## src/rtl/disp_sched.sv

```systemverilog
// disp_sched: digit scan, storage of the two 16-bit display halves, and round-robin write arbitration with frame-based ownership locks.
// Optional blink gating of the half enables is compiled in when DISP_SCHED_BLINK_EN is defined.
module disp_sched #(
  parameter int unsigned PRESCALE     = 1000,
  parameter int unsigned HOLD_FRAMES  = 4,
  parameter int unsigned BLINK_FRAMES = 32
) (
  input  logic        clock,
  input  logic        reset,
  input  logic        req_a,
  input  logic        req_b,
  input  logic        tgt_a,
  input  logic        tgt_b,
  input  logic [15:0] val_a,
  input  logic [15:0] val_b,
  output logic        ack_a,
  output logic        ack_b,
  input  logic        clear,
  input  logic        blink1,
  input  logic        blink2,
  output logic [15:0] outval1,
  output logic [15:0] outval2,
  output logic        display_out1,
  output logic        display_out2,
  output logic [2:0]  sel,
  output logic        frame
);
  localparam int unsigned CW = (PRESCALE > 1) ? $clog2(PRESCALE) : 1;
  localparam int unsigned LW = (HOLD_FRAMES > 0) ? $clog2(HOLD_FRAMES + 1) : 1;

  typedef enum logic [1:0] {OWN_NONE, OWN_A, OWN_B} owner_e;

  logic [CW-1:0] cnt_q, cnt_d;
  logic [2:0]    sel_q, sel_d;
  logic          frame_q, frame_d;
  logic          rr_q, rr_d;  // 0: A wins the next contested tie
  logic [15:0]   val_q [2];
  logic [15:0]   val_d [2];
  logic [1:0]    written_q, written_d;
  owner_e        owner_q [2];
  owner_e        owner_d [2];
  logic [LW-1:0] lock_q [2];
  logic [LW-1:0] lock_d [2];
  logic [1:0]    elig_a, elig_b;
  logic          wa, wb;

  always_comb begin
    cnt_d   = cnt_q + CW'(1);
    sel_d   = sel_q;
    frame_d = 1'b0;
    if (cnt_q == CW'(PRESCALE - 1)) begin
      cnt_d   = '0;
      sel_d   = sel_q + 3'd1;
      frame_d = (sel_q == 3'd7);
    end
  end

  always_comb begin
    for (int unsigned h = 0; h < 2; h++) begin
      elig_a[h] = (owner_q[h] != OWN_B) || (lock_q[h] == '0);
      elig_b[h] = (owner_q[h] != OWN_A) || (lock_q[h] == '0);
    end
    wa    = req_a && elig_a[tgt_a];
    wb    = req_b && elig_b[tgt_b];
    ack_a = 1'b0;
    ack_b = 1'b0;
    rr_d  = rr_q;
    if (reset && !clear) begin
      if (wa && wb && (tgt_a == tgt_b)) begin
        ack_a = !rr_q;
        ack_b = rr_q;
        rr_d  = !rr_q;
      end else begin
        ack_a = wa;
        ack_b = wb;
      end
    end
  end

  // Precedence per half: frame decrement, then accepted write, then clear.
  always_comb begin
    for (int unsigned h = 0; h < 2; h++) begin
      val_d[h]     = val_q[h];
      written_d[h] = written_q[h];
      owner_d[h]   = owner_q[h];
      lock_d[h]    = lock_q[h];
      if (frame_q && (lock_q[h] != '0)) begin
        lock_d[h] = lock_q[h] - LW'(1);
        if (lock_q[h] == LW'(1)) owner_d[h] = OWN_NONE;
      end
      if (ack_a && (tgt_a == h[0])) begin
        val_d[h]     = val_a;
        written_d[h] = 1'b1;
        owner_d[h]   = OWN_A;
        lock_d[h]    = LW'(HOLD_FRAMES);
      end
      if (ack_b && (tgt_b == h[0])) begin
        val_d[h]     = val_b;
        written_d[h] = 1'b1;
        owner_d[h]   = OWN_B;
        lock_d[h]    = LW'(HOLD_FRAMES);
      end
      if (clear) begin
        val_d[h]     = '0;
        written_d[h] = 1'b0;
        owner_d[h]   = OWN_NONE;
        lock_d[h]    = '0;
      end
    end
  end

  always_ff @(posedge clock) begin
    if (!reset) begin
      cnt_q     <= '0;
      sel_q     <= '0;
      frame_q   <= 1'b0;
      rr_q      <= 1'b0;
      written_q <= '0;
      for (int unsigned h = 0; h < 2; h++) begin
        val_q[h]   <= '0;
        owner_q[h] <= OWN_NONE;
        lock_q[h]  <= '0;
      end
    end else begin
      cnt_q     <= cnt_d;
      sel_q     <= sel_d;
      frame_q   <= frame_d;
      rr_q      <= rr_d;
      written_q <= written_d;
      for (int unsigned h = 0; h < 2; h++) begin
        val_q[h]   <= val_d[h];
        owner_q[h] <= owner_d[h];
        lock_q[h]  <= lock_d[h];
      end
    end
  end

`ifdef DISP_SCHED_BLINK_EN
  localparam int unsigned BW = (BLINK_FRAMES > 1) ? $clog2(BLINK_FRAMES) : 1;

  logic [BW-1:0] bcnt_q, bcnt_d;
  logic          phase_q, phase_d;
  logic [1:0]    disp_q, disp_d;

  always_comb begin
    bcnt_d  = bcnt_q;
    phase_d = phase_q;
    if (frame_q) begin
      if (bcnt_q == BW'(BLINK_FRAMES - 1)) begin
        bcnt_d  = '0;
        phase_d = !phase_q;
      end else begin
        bcnt_d = bcnt_q + BW'(1);
      end
    end
    disp_d = written_d & ~({blink2, blink1} & {2{~phase_d}});
  end

  always_ff @(posedge clock) begin
    if (!reset) begin
      bcnt_q  <= '0;
      phase_q <= 1'b0;
      disp_q  <= '0;
    end else begin
      bcnt_q  <= bcnt_d;
      phase_q <= phase_d;
      disp_q  <= disp_d;
    end
  end

  assign display_out1 = disp_q[0];
  assign display_out2 = disp_q[1];
`else
  logic unused_blink;
  assign unused_blink = blink1 ^ blink2 ^ (BLINK_FRAMES == 0);

  assign display_out1 = written_q[0];
  assign display_out2 = written_q[1];
`endif

  assign outval1 = val_q[0];
  assign outval2 = val_q[1];
  assign sel     = sel_q;
  assign frame   = frame_q;

endmodule

```

## config.mk

```make
export PLATFORM = ihp-sg13g2
export DESIGN_NAME = disp_sched
export DESIGN_NICKNAME = d
export VERILOG_FILES = /design/src/rtl/disp_sched.sv
export SDC_FILE = /design/constraint.sdc
export NUM_CORES = 1
export LEC_CHECK = 0
export ABC_AREA = 1
export BUFFER_PORTS_ARGS = -buffer_cell sg13g2_buf_1
export CAP_MARGIN = 20
export CORE_MARGIN = 30
export CORE_UTILIZATION = 50
export DETAILED_ROUTE_END_ITERATION = 10
export HOLD_SLACK_MARGIN = 0.1
export PLACE_DENSITY = 0.78
export SLEW_MARGIN = 20
export SYNTH_ARGS = -nofsm -noshare
export SYNTH_HDL_FRONTEND = slang
export SYNTH_SLANG_ARGS = --single-unit
```

## constraint.sdc

```tcl
create_clock -name clock -period 1.3 [get_ports clock]
set_input_delay 0 -clock clock [delete_from_list [all_inputs] [get_ports clock]]
set_output_delay 0 -clock clock [all_outputs]
set_load 0.01 [all_outputs]
```

Yosys cells after proc, flatten, opt, wreduce, memory -nomap -nowiden

Memories as Yosys holds them, arrays and structs flattened.
Cells that the tools add are included.

Add/sub/neg operators: 4
Order comparisons: 2
Eq/ne operators: 9
Mux-type cells: 44
Bitwise gates (word level): 9
Reductions and logical operators: 27

Operators by type and width:

| kind                                                                         | number |
|---|---|
| 16-bit two-way mux                                                           | 8 |
| 3-bit two-way mux                                                            | 10 |
| 2-bit two-way mux                                                            | 12 |
| 1-bit two-way mux                                                            | 14 |
| 1-bit logical AND                                                            | 11 |
| 10-bit by 1-bit adder with 10-bit output, second input constant              | 1 |
| 10-bit equality test, second input constant                                  | 1 |
| 3-bit by 1-bit equality test with 1-bit output, second input constant        | 2 |
| 3-bit logical NOT                                                            | 2 |
| 1-bit OR                                                                     | 6 |
| 3-bit nonzero test                                                           | 2 |
| 3-bit by 1-bit subtractor with 3-bit output, second input constant           | 2 |
| 1-bit logical OR                                                             | 4 |
| 1-bit by 2-bit less-than comparator with 1-bit output, second input constant | 2 |
| 2-bit by 1-bit inequality test with 1-bit output, second input constant      | 2 |
| 2-bit inequality test, second input constant                                 | 2 |
| 2-bit AND reduction                                                          | 2 |
| 2-bit nonzero test                                                           | 2 |
| 2-bit OR reduction                                                           | 2 |
| 3-bit by 1-bit adder with 3-bit output, second input constant                | 1 |
| 3-bit equality test, second input constant                                   | 1 |
| 1-bit inverter                                                               | 3 |
| 1-bit logical NOT                                                            | 2 |
| 1-bit equality test                                                          | 1 |

Register bits after elaboration: 17
Memory bits (writable): 42
Input bits: 41
Output and inout bits: 40
Logic and storage cells: 104
Memories: 3

Memories:

| memory  | depth | bits a word | rd ports | clocked after memory_dff | wr ports | RTL line | source |
|---|---|---|---|---|---|---|---|
| val_q   | 2     | 16          | 2        | 0                        | 2        | 37       | `logic [15:0] val_q [2];` |
| lock_q  | 2     | 3           | 2        | 0                        | 2        | 42       | `logic [LW-1:0] lock_q [2];` |
| owner_q | 2     | 2           | 2        | 0                        | 2        | 40       | `owner_e owner_q [2];` |

Depth between registers and ports, before layout

Gate-level depths: netlist (run 1).

Depth in word-level cells: 14
Depth in mapped cells: 14
Mapped depth without buffers: 13

Worst setup path before layout (run 1)

Ideal clock, no wire load.

Path kind: register -> register
Start point: memory lock_q[0][1] (netlist bit)
End point: memory lock_q[0][3] (netlist bit)
Setup time: 0.131 ns
Arrival: 1.125 ns
Data required time: 1.169 ns
Slack: 0.044 ns
Cell stages (with the launch flop): 12
Path buffers: 2
Clock period less this slack: 1.256 ns
Cell sequence: dfrbpq_1 nor2_1 nand2_1 nand2_1 nand2_1 nor3_2 nand2_2 nand3_1 buf_2 buf_4 nand3_1 nor3_1

RTL lines:

| item               | RTL line |
|---|---|
| start: declaration | 42 |

==> reports/metrics.cfg, run 1 <==
[outcome]
outcome=complete, but fails checks
violations=max-fanout violations, negative setup slack

[finish]
syn2layout_area_growth_pct=47.0
drive_gt1_share_pct=15.9
fill_cells=557
regArea_sq_mm=0.00290
n_antenna_cell=0
nets=753
fin_area_sq_mm=0.00903
multi_input_area_sq_mm=0.00294

[worst_setup_path]
crit_path_start=lock_q[0][1]$_SDFFE_PP0P_
path_class=register to register
critical_path.endpoint_type=register
required_ns=1.51
rr_worst_depth=13
critPathMaxFanout=5
cp-start-kind=register
reg2reg_to=val_q[0][31]$_SDFFE_PP0P_
r2r_slack_ns=-0.07
r2r-start=lock_q[0][1]$_SDFFE_PP0P_
arrival_ns=1.58

[route]
post_drt_wl_per_cell_um=22.9
first_pass_iters=4
vias_per_cell=5.29
wl_um=16400
via_count=3785
antenna_left=0
drtIter0Drc=301
drc=0

[min_path]
min_path_type=primary input to register
hp-start=tgt_a
min_path_cells=5
min_to=val_q[0][17]$_SDFFE_PP0P_

[global_routing]
antenna_found_initial=0
grt_max_degree=17
grt_pass1_wl_um=24100
grt_use_total_pct=7.34
grt_pass1_vias=3705
grt_overflow=0

[placement]
place_area_sq_mm=0.00745
gp_congestion=0.565
hpwl_um=11500
numPortBuffers=78

[sta]
slew_headroom_pct=91.3
fanout_violations=1
fmax_ghz=0.732
clock_skew_ns=0.00509
setup_tns_ns=-1.60
min_period_ns=1.37
setup_viol=38
tightest_slew_ns=0.218
fin_ws_ns=-0.0659
fin_crit_sh_pct=105
rsz0062_at_grt=yes
finalHoldViolations=0
slew_violations=0

[power]
vdd_drop_max_mv=9.50
power.switching_w=0.000763
power_frac_seq_pct=57.1
pwr-share-comb_pct=9.8
internal_power_w=0.00366
power_density_mw_per_mm2=489
clockPowerShare_pct=33.1
switching_share_pct=17.3
power_leakage_nw=255

[clock_tree]
root_buffer=buf_4
cts_made_buffers=17
clock-sinks=59
cts_tree=built
htreeDepth=4
cts_buffer_depth=2
clock_latency_ns=0.33
path_clk_slew_ns=0.03

[logic_synthesis]
synthMuxAreaShare_pct=0
synth_comb_area_leader=simple AND/OR/NAND/NOR gates
synth.area.top_cells=dfrbpq_1, nand2_1, nor2_1, nand4_1, nor2b_1
synth_top_area_share_pct=47.0
synth_common_cells=nand2_1, nor2_1, dfrbpq_1
syn-cell-area_sq_mm=0.00615
synth-compound-area-share_pct=2.07
synth_top_flop_cell=dfrbpq_1
ys_warn_count=1
syn_avg_cell_area_sq_um=13.3
synthCells=462
synthDistinctLibCells=24
synth_area_leader_cell=dfrbpq_1
synth_xor_xnor_area_share_pct=0.709
synth-simple-area-share_pct=42.2
synth-seq-cells=59
post-synth-top-count-cell=nand2_1
ys_seq_area_share_pct=47.0

[run]
cap_violations=0

[floorplanning]
rows=29
num_io_pins=81
fp.dieW_um=171
dieArea_sq_mm=0.0292
tap_cells=0
initial_utilization_pct=50.8
core_sq_mm=0.0121
die_h_um=171

[cell families after synthesis]
group / count (synthesis)
other: 1
AND/OR/NAND/NOR: 312
AO/OA/AOI/OAI: 14
XOR/XNOR: 3
flip-flops: 59
buffers and inverters: 73
[cells in the final DEF, fill, tap and decap left out, types with 4 or more instances in the layout]
cell             n
nor3_1          15
nor2b_1         34
nand2_1         95
dfrbpq_2         4
dlygate4sd3_1   35
nor3_2           5
nor2_2          18
dfrbpq_1        55
nand2_2         21
inv_1           47
buf_4            5
nand4_1         33
nor2_1          48
buf_1          125
buf_2           22
buf_8           31
a21oi_1          9
nand3_1         33
tiehi           59
[metal layers]
layer | vias to the layer above | part of all wire [%] | wire length [um] | global-route usage [%]
Metal1 | 1970 | - | - | -
Metal2 | 1657 | 53 | 8670 | 19.1
Metal3 | 158 | 41 | 6660 | 10.9
Metal4 | 0 | 6.6 | 1080 | 0.341
Metal5 | - | 0 | 0 | 0
[worst max path at each step]
stage / depth (start not counted) / slack [ns] / end
after floorplan: 11 / 0.04 / lock_q[0][3]$_SDFFE_PP0P_
after global placement: 11 / -0.05 / val_q[0][28]$_SDFFE_PP0P_
after detailed placement: 14 / -0.12 / val_q[0][11]$_SDFFE_PP0P_
after CTS: 11 / -0.004 / lock_q[0][4]$_SDFFE_PP0P_
after global routing: 13 / -0.15 / val_q[0][14]$_SDFFE_PP0P_
final: 13 / -0.07 / val_q[0][31]$_SDFFE_PP0P_
[cell type report]
cell class                      instances  area share [%]
Inverter                               45            2.81
Clock buffer                           17            4.34
Sequential cell                        59            32.1
Clock inverter                          5           0.301
Tie cell                               59            4.74
Multi-Input combinational cell        329            32.6
Timing Repair Buffer                  201            23.1
[metrics by stage]
step | cells | setup slack (ns) | total power (W) | utilization, % | hold WS (ns)
after global placement | 630 | -0.0450 | 0.00284 | 61.6 | 0.252
after global routing | 715 | -0.152 | 0.00457 | 74.6 | 0.144
after detailed placement | 630 | -0.120 | 0.00284 | 61.6 | 0.252
final | 715 | -0.0659 | 0.00442 | 74.6 | 0.148
after floorplan | 520 | 0.0437 | 0.00272 | - | 0.0871
after CTS | 701 | -0.00416 | 0.00440 | 71.2 | 0.157
[worst max-delay path, cell delays in order (launching register included)]
cell and delay, ns:
dfrbpq_2 0.18, nor2_2 0.06, nand2_2 0.07, nor2b_2 0.10, buf_1 0.07, nor3_2 0.10, nand2_2 0.10, nand3_1 0.08
buf_2 0.11, buf_1 0.11, buf_2 0.11, nand3_1 0.08, nand2_1 0.05, nor2_1 0.04
[state kept, by name (all words and copies together), names as in the netlist]
| name | count |
|---|---|
| val_q | 32 |
| cnt_q | 10 |
| lock_q | 6 |
| owner_q | 4 |
| sel | 3 |
| written_q | 2 |
| frame | 1 |
| rr_q | 1 |
[power groups by stage]
stage          Combinational, W  Sequential (W)  Clock, W
2_1_floorplan          0.000176         0.00255         0
3_3_place_gp           0.000295         0.00254         0
3_5_place_dp           0.000301         0.00254         0
4_1_cts                0.000382         0.00252   0.00150
5_1_grt                0.000473         0.00252   0.00158
6_report               0.000433         0.00252   0.00146
[what timing repair did]
item                                   4_1_cts  5_1_grt
pin swaps                                    7       12
setup buffers                               15       14
hold buffers                                35        0
endpoints found under the hold margin       46        0
setup endpoints to repair                   44       50
gates resized for setup                     18       65
Note: power is estimated with default switching activity, not from simulation.
==> run 2, diff against run 1 <==
--- a/config.mk
+++ b/config.mk
@@ -5,7 +5,6 @@
 export SDC_FILE = /design/constraint.sdc
 export NUM_CORES = 1
 export LEC_CHECK = 0
-export ABC_AREA = 1
 export BUFFER_PORTS_ARGS = -buffer_cell sg13g2_buf_1
 export CAP_MARGIN = 20
 export CORE_MARGIN = 30
==> reports/metrics.cfg, run 2 <==
[finish]
layout_common_cells=buf_1, tiehi, dfrbpq_1, inv_1, a22oi_1
multi_input_area_sq_mm=0.00254  ; -14%
fill_cells=468  ; -16%
reg.largest.list=val_q x32, cnt_q x10, lock_q x6
regMostFlops=val_q
largest_reg_flops=32  ; unchanged
syn2layout_area_growth_pct=44.0
nets=664  ; -12%
fin_area_sq_mm=0.00857  ; -5.2%
drive_gt1_share_pct=11.8  ; -4.1 points
regArea_sq_mm=0.00290  ; +0.13%
instances_no_fill=626  ; -12%
layout_commonest_cell=buf_1
n_antenna_cell=0  ; unchanged

[route]
metal2Wirelength_um=8740  ; +0.76%
dr_wl_metal4_um=1340  ; +25%
wl_um=17000  ; +3.8%
drtIter0Drc=464  ; +54%
vias_per_cell=6.15  ; +16%
wl_metal3_um=6950  ; +4.3%
drc=0  ; unchanged
first_pass_iters=4  ; unchanged
via_count=3847  ; +1.6%
antenna_left=0  ; unchanged
post_drt_wl_per_cell_um=27.2  ; +19%

[worst_setup_path]
rr_worst_depth=8  ; -5
critical_path.endpoint_type=register
critPathMaxFanout=6  ; +1
path_class=register to register
max_stage_delay_ns=0.20  ; +0.02 ns
r2r-start=lock_q[0][4]$_SDFFE_PP0P_
r2r_slack_ns=-0.11  ; -0.05 ns
crit_path_start=lock_q[0][4]$_SDFFE_PP0P_
cp_cell_sequence=nor3_2 -> o21ai_1 -> buf_1 -> nor3_2 -> buf_2 -> buf_8 -> o21ai_1 -> a221oi_1
reg2reg_to=val_q[0][6]$_SDFFE_PP0P_
cp_slowest_cell=dfrbpq_1
crit_family=compound AO/OA/AOI/OAI gates
critical_path_buf_inv_count=3  ; -1
arrival_ns=1.60  ; +0.02 ns
cp-start-kind=register
required_ns=1.48  ; -0.03 ns

[clock_tree]
cts_made_buffers=17  ; unchanged
cts_tree=built
clock_latency_ns=0.34  ; about the same
clock-sinks=59  ; unchanged
path_clk_slew_ns=0.03  ; about the same
htreeDepth=4  ; unchanged
cts_buffer_depth=2  ; unchanged
root_buffer=buf_4

[logic_synthesis]
synth-seq-cells=59  ; unchanged
synth.area.top_cells=dfrbpq_1, a22oi_1, a221oi_1, o21ai_1, inv_1
post-synth-top-count-cell=dfrbpq_1
synth_top_area_share_pct=48.6  ; +1.6 points
ys_warn_count=1  ; unchanged
synthDistinctLibCells=33  ; +38%
synthCells=372  ; -19%
synth_top_flop_cell=dfrbpq_1
syn-cell-area_sq_mm=0.00595  ; -3.2%
synth_common_cells=dfrbpq_1, a22oi_1, inv_1
synth_area_leader_cell=dfrbpq_1
ys_seq_area_share_pct=48.6  ; +1.6 points
syn_avg_cell_area_sq_um=16.0  ; +20%

[sta]
tightest_slew_ns=0.298  ; +0.0796 ns
slew_violations=0  ; unchanged
min_period_ns=1.41  ; +0.0474 ns
rsz0062_at_grt=yes
clock_skew_ns=0.00471  ; -0.000385 ns
fanout_violations=1  ; unchanged
slew_headroom_pct=88.1  ; -3.2 points
finalHoldViolations=0  ; unchanged
fin_ws_ns=-0.113  ; -0.0474 ns
fin_crit_sh_pct=109  ; +3.6 points
fmax_ghz=0.708  ; -3.4%
setup_viol=27  ; -29%

[power]
vdd_drop_max_mv=10.7  ; +12%
power_density_mw_per_mm2=513  ; +4.8%
power_leakage_nw=251  ; -1.7%
power_w=0.00439  ; -0.60%

[floorplanning]
num_io_pins=81  ; unchanged
initial_utilization_pct=51.8  ; +1.0 points
die_h_um=169  ; -1.1%
dieArea_sq_mm=0.0286  ; -2.1%
core_sq_mm=0.0115  ; -5.1%
tap_cells=0  ; unchanged
fp.dieW_um=169  ; -1.1%
rows=28  ; -3.4%

[min_path]
hp-start=tgt_a
min_path_cells=6  ; +1
min_path_type=primary input to register
min_to=rr_q$_SDFFE_PN0P_

[placement]
gp_congestion=0.528  ; -6.5%
place_area_sq_mm=0.00710  ; -4.8%
hpwl_um=11500  ; +0.24%
placed_cells=537  ; -15%
numPortBuffers=78  ; unchanged

[global_routing]
grt_max_degree=17  ; unchanged
antenna_found_initial=0  ; unchanged
grt_pass1_vias=3572  ; -3.6%
grt_use_total_pct=7.37  ; +0.029 points
grt_pass1_wl_um=23600  ; -2.3%
grt_overflow=0  ; unchanged

[run]
cap_violations=0  ; unchanged

[outcome]
violations=max-fanout violations, negative setup slack
outcome=complete, but fails checks

==> run 2: changes by cell type after synthesis, sizes merged, moves of 8 or more <==
cell,before,now
nor2b,36,6
nor2,66,14
nand2,116,22
a221oi,0,25
and2,2,15
o21ai,3,27
a22oi,0,43
nand3,33,10
nand2b,2,10
nand4,33,3
==> run 2: cell families after synthesis <==
family | count (synthesis) | share of synthesized area (%)
and+or+nand+nor | 116 | 17.7
buffers and inverters | 71 | 9.64
AOI/OAI and AO/OA | 113 | 21.0
DFF | 59 | 48.6
other | 1 | 0.122
xor gates and xnor gates | 11 | 2.69
muxes | 1 | 0.305
==> run 2: what timing repair did <==
action	CTS	global route
setup endpoints to repair	18	41
pin swaps	5	23
hold buffers	37	0
setup buffers	7	24
gates resized for setup	12	37
cloned	0	0
hold endpoints to repair	41	0
==> run 2: where the power goes <==
| group | switching, W | internal [W] | total, W |
|---|---|---|---|
| Clock | 0.000553 | 0.000938 | 0.00149 |
| Combinational | 0.000203 | 0.000175 | 0.000378 |
| Sequential | 0.0000169 | 0.00251 | 0.00252 |
| Total | 0.000773 | 0.00362 | 0.00439 |
==> run 2: metrics by stage <==
stage	TNS, ns	worst slack (ns)	util, %	hold slack, ns
final	-1.03	-0.113	74.6	0.143
after global routing	-4.41	-0.193	74.6	0.149
after global placement	0	0.0162	61.8	0.196
after detailed placement	-0.0323	-0.0195	61.8	0.201
after CTS	-0.00796	-0.00796	71.6	0.110
after floorplan	0	0.0790	-	0.120
==> run 2: how the worst max path moves through the flow <==
stage | to | slack, ns | cells past startpoint
floorplan | val_q[0][23]$_SDFFE_PP0P_ | 0.08 | 6
global placement | val_q[0][15]$_SDFFE_PP0P_ | 0.02 | 7
detailed placement | val_q[0][16]$_SDFFE_PP0P_ | -0.02 | 7
CTS | ack_b | -0.008 | 8
global route | ack_b | -0.19 | 8
finish | val_q[0][6]$_SDFFE_PP0P_ | -0.11 | 8
==> run 2: cell type report <==
| class | instances | area share (%) |
|---|---|---|
| tie | 59 | 5.00 |
| inverter | 41 | 2.61 |
| clock inverter | 5 | 0.318 |
| clock buffer | 17 | 4.58 |
| timing repair buffer | 204 | 24.0 |
| multi-input combinational | 241 | 29.7 |
| sequential | 59 | 33.9 |
==> run 2: routing by layer <==
layer | share of wire (%) | up-vias | track usage (%)
Metal1 | - | 1831 | -
Metal2 | 51 | 1780 | 18.6
Metal3 | 41 | 234 | 11.4
Metal4 | 7.9 | 2 | 0.266
Metal5 | 0.065 | - | 0
==> run 2: worst min-delay path, cell delays in order <==
cell     delay, ns
buf_1         0.09
nor2_1        0.06
o21ai_1       0.06
a21oi_2       0.07
nand2_1       0.04
mux2_1        0.09
